--- src/rtl/vec_acc_25p.sv ---
// vec_acc_25p
//   Sequential reduction of a packed N-lane Q8.8 product bus plus a bias term
//   into one saturated Q8.8 scalar. One lane is added per cycle through a single
//   adder, in ascending lane order.
//
// Ports
//   clk        rising-edge clock
//   rst_n      synchronous, active-low reset
//   in_valid   in_vec / in_bias are valid
//   in_ready   block can accept a vector (registered, high only in IDLE)
//   in_vec     packed lanes, lane k at [k*W +: W], lane 0 in the LSBs
//   in_bias    Q8.8 bias, added once per vector
//   out_valid  out_data holds a result
//   out_ready  downstream accepts out_data
//   out_data   saturated Q8.8 sum
//   busy       high while in ACC or OUT
//
// state | meaning
// IDLE  | waiting for an input handshake, in_ready=1
// ACC   | adding lane[idx] to the accumulator, one lane per cycle
// OUT   | result held on out_data until the output handshake
module vec_acc_25p #(
   parameter int N = 25,
   parameter int W = 16
) (
   input  logic             clk,
   input  logic             rst_n,
   input  logic             in_valid,
   output logic             in_ready,
   input  logic [N*W-1:0]   in_vec,
   input  logic [W-1:0]     in_bias,
   output logic             out_valid,
   input  logic             out_ready,
   output logic [W-1:0]     out_data,
   output logic             busy
);

   // Headroom for N lanes plus the bias at full negative/positive scale.
   localparam int ACC_W = W + 6;
   localparam int IDX_W = (N > 1) ? $clog2(N) : 1;

   localparam logic signed [ACC_W-1:0] MAX_V = {{(ACC_W-W+1){1'b0}}, {(W-1){1'b1}}};
   localparam logic signed [ACC_W-1:0] MIN_V = {{(ACC_W-W+1){1'b1}}, {(W-1){1'b0}}};
   localparam logic [W-1:0] SAT_POS = {1'b0, {(W-1){1'b1}}};
   localparam logic [W-1:0] SAT_NEG = {1'b1, {(W-1){1'b0}}};

   typedef enum logic [1:0] {
      IDLE = 2'd0,
      ACC  = 2'd1,
      OUT  = 2'd2
   } state_t;

   state_t                   state;
   logic [N*W-1:0]           vec_q;
   logic signed [ACC_W-1:0]  acc;
   logic [IDX_W-1:0]         idx;

   logic [W-1:0]             lane;
   logic signed [ACC_W-1:0]  sum;
   logic [W-1:0]             sat;

   always_comb begin
      lane = vec_q[idx*W +: W];
      sum  = acc + {{(ACC_W-W){lane[W-1]}}, lane};
      if (sum > MAX_V)
         sat = SAT_POS;
      else if (sum < MIN_V)
         sat = SAT_NEG;
      else
         sat = sum[W-1:0];
   end

   assign busy = (state != IDLE);

   always_ff @(posedge clk) begin
      if (!rst_n) begin
         state     <= IDLE;
         vec_q     <= '0;
         acc       <= '0;
         idx       <= '0;
         in_ready  <= 1'b1;
         out_valid <= 1'b0;
         out_data  <= '0;
      end else begin
         case (state)
            IDLE: begin
               if (in_valid) begin
                  vec_q    <= in_vec;
                  acc      <= {{(ACC_W-W){in_bias[W-1]}}, in_bias};
                  idx      <= '0;
                  in_ready <= 1'b0;
                  state    <= ACC;
               end
            end
            ACC: begin
               acc <= sum;
               if (idx == IDX_W'(N-1)) begin
                  out_data  <= sat;
                  out_valid <= 1'b1;
                  state     <= OUT;
               end else begin
                  idx <= idx + 1'b1;
               end
            end
            OUT: begin
               if (out_ready) begin
                  out_valid <= 1'b0;
                  in_ready  <= 1'b1;
                  state     <= IDLE;
               end
            end
            default: state <= IDLE;
         endcase
      end
   end

endmodule

--- config.mk ---
export PLATFORM = ihp-sg13g2
export DESIGN_NAME = vec_acc_25p
export DESIGN_NICKNAME = d
export VERILOG_FILES = /design/src/rtl/vec_acc_25p.sv
export SDC_FILE = /design/constraint.sdc
export NUM_CORES = 1
export LEC_CHECK = 0
export ABC_AREA = 1
export BUFFER_PORTS_ARGS = -buffer_cell sg13g2_buf_2
export CAP_MARGIN = 20
export CORE_ASPECT_RATIO = 1.25
export CORE_UTILIZATION = 51
export CTS_CLUSTER_SIZE = 8
export DETAILED_ROUTE_END_ITERATION = 8
export PLACE_DENSITY = 0.85
export SYNTH_ARGS = -nofsm -noshare
export SYNTH_HDL_FRONTEND = slang
export SYNTH_SLANG_ARGS = --single-unit
--- constraint.sdc ---
create_clock -name clk -period 2.6 [get_ports clk]
set_input_delay 0.39 -clock clk [delete_from_list [all_inputs] [get_ports clk]]
set_output_delay 0.39 -clock clk [all_outputs]
set_load 0.02 [all_outputs]
==> metrics <==
cell repeated most along the worst path=nand2_2; row count=83; CTS Buffer Depth=3; area grow syn2layout=32.0%; Routed Metal3 length=54400 um; Flop pwr share=57.0%; r2r setup slk=-0.56 ns; CTS sink cnt=447; total grt overflow=0; DRC Markers=0; Total GRT Usage=14.1%; core area=79700 um2; Hold Fails Final Rpt=0; final worst path period share=122%; Post-synth top cells=a21oi_1, o21ai_1, dfrbpq_1; internal power=14.4 mW; top cells by area, synth=dfrbpq_1, a21oi_1, o21ai_1, inv_1, nand2_1; WS Path Type=reg2reg; Tot Pwr=17.9 mW; Routed WL=115000 um; share of the synthesized area in the top cell type=53.1%; CP max-delay cell=dfrbpq_2; failing checks=negative setup slack; CTS tree=built; Clock power frac=31.7%; Seq cells post-synth=447; Hold Path End=vec_q[22]; share of layout cells above drive strength 1=19.5%; RSZ-0062 raised after global routing=yes; WL Metal2=53300 um; max-slew violation count=0; largest net degree at the start of global routing=9; Worst path max stage delay=0.22 ns; Gate power share=11.3%; Leakage=1960 nW; hold path start=in_vec[22]; pre-CTS WS=-0.614 ns; YS warnings=1; fin util=68.4%; min Tclk post-route=3.16 ns; Tightest Pin Transition=0.490 ns; Final WS setup=-0.565 ns; die height=353 um; clk_skew=0.0417 ns; P per Cell Area=328 nW/um2; HPWL after DPL=92100 um; Initial Utilization=51.8%; filler cell count in the final layout=3673; n_taps=0; area leader, netlist=dfrbpq_1; Final nets=4377; Initial DRC Count=1677; Root Buffer=buf_16; max-fanout violation count=0; ANT nets after route=0; wire per inst=29.2 um; peak supply drop=0.0114 V; R2R Path End=out_data[6]; f_max=0.316 GHz; Clock transition at path regs=0.03 ns; boundary pin count=439; Die Wd=289 um; CP Data Arrival Time=3.34 ns; I/O Buffers=438; status=complete, but fails checks; antenna cells=0; drt via density=5.77; Synth Cell Area=41300 um2; RR Startpoint=idx[0]; clock buffer count from CTS=65; count of different cell masters after synthesis=34; crit-path max FO=8; CP Launch Point=idx[0]; via count=22800; vias in the first global route=22800; Metal4 wire len=7370 um; Most used DFF post-synth=dfrbpq_1; drt pass-1 iters=5; Die Footprint=102000 um2; Synth Instances=2701; reg2reg path depth=40; first-pass GRT wire length=166000 um; Max Cap Viol=0; hold depth=3; initial antenna violation count=0; worst min path class=in2reg; routability cong.=0.608; Slew HR=80.5%; crit start category=flop; post-synthesis sequential area ratio=53.1%; Net Sw Power=3.46 mW; sw frac=19.3%; Hold WS=0.257 ns; most common cell in the netlist=a21oi_1; CP Capture Type=flop; H-tree levels=3; Mapped Avg Cell Area=15.3 um2; endpoints failing setup=24; required time of the critical path=2.78 ns; latest clock arrival within the worst-skew pair=0.32 ns
## repair_timing
item                                    in CTS  in global routing
setup buffers                               69                 31
hold buffers                                 0                  0
pin swaps                                   24                 71
gates resized for setup                     67                 72
endpoints found under the setup margin      27                 31
## kinds of logic after synthesis
group                  share of synthesized area [%]
other                                         0.0176
XOR/XNOR                                       0.914
AND/OR/NAND/NOR                                 8.22
flip-flops                                      53.1
AO/OA/AOI/OAI                                   26.5
buffers and inverters                           11.3
## final cells by class
cell class                 instances  area [um2]  area share, %
clock buffer                      65        2950           5.41
clock inverter                     1        5.44        0.00999
inverter                         444        2470           4.53
multi-input combinational       1591       15100           27.7
sequential                       447       21900           40.2
tie                              447        3240           5.95
timing repair buffer             961        8860           16.3
## flip-flops by register name, summed over array words and instances, names as in the netlist
signal / count
vec_q: 400
in_ready: 1
state: 2
acc: 22
out_valid: 1
out_data: 16
idx: 5
## per-stage QoR
stage / cell area (um2) / cells / setup TNS (ns)
after floorplan: 44500 / 3147 / -0.976
after global placement: 50400 / 3838 / -7.50
after detailed placement: 50400 / 3840 / -12.30
after CTS: 54100 / 3963 / -8.72
after global routing: 54500 / 3956 / -17.63
final: 54500 / 3956 / -10.46
## worst max path at each step
| stage | slack (ns) | to |
|---|---|---|
| after floorplan | -0.09 | out_data[9] |
| after global placement | -0.42 | out_data[1] |
| after detailed placement | -0.61 | out_data[11] |
| after CTS | -0.40 | out_data[13] |
| after global routing | -0.80 | out_data[0] |
| final | -0.56 | out_data[6] |
## worst max-delay path, delay by kind of cell (launching register included)
family                    cells  cell delay [ns]
and+or+nand+nor              32             2.10
DFF                           1             0.22
AOI/OAI and AO/OA             1             0.08
xor gates and xnor gates      1             0.14
buffers and inverters         6             0.52
## layout by cell type (no fill, tap or decap), types with 10 or more instances in the layout
master / netlist / final
buf_2: 17 / 501
a21oi_1: 518 / 500
o21ai_1: 451 / 451
tiehi: 1 / 447
dfrbpq_1: 447 / 445
inv_1: 436 / 436
buf_1: 163 / 396
nand2_1: 184 / 142
a22oi_1: 111 / 111
buf_16: 4 / 70
nand2_2: 23 / 65
nand3_1: 62 / 62
nor2_1: 80 / 61
buf_8: 19 / 39
a221oi_1: 37 / 37
a21oi_2: 15 / 33
nor2_2: 8 / 27
buf_4: 15 / 20
xnor2_1: 17 / 17
a21o_1: 16 / 16
nor2b_1: 11 / 10
nand2b_1: 10 / 10
and2_1: 10 / 10
## routing by layer
layer / vias up / GRT usage (%) / part of all wire [%]
Metal1: 11500 / - / -
Metal2: 10300 / 32.1 / 46
Metal3: 1013 / 24.2 / 47
Metal4: 25 / 0.915 / 6.4
Metal5: - / 0 / 0.25
## power by group through the flow
stage,clock network (mW),logic [mW],registers (mW)
2_1_floorplan,0,1.07,10.2
3_3_place_gp,0,1.72,10.2
3_5_place_dp,0,1.77,10.3
4_1_cts,5.62,1.87,10.2
5_1_grt,5.88,2.22,10.2
6_report,5.66,2.03,10.2
No activity file was read; power rests on OpenSTA's default activity.
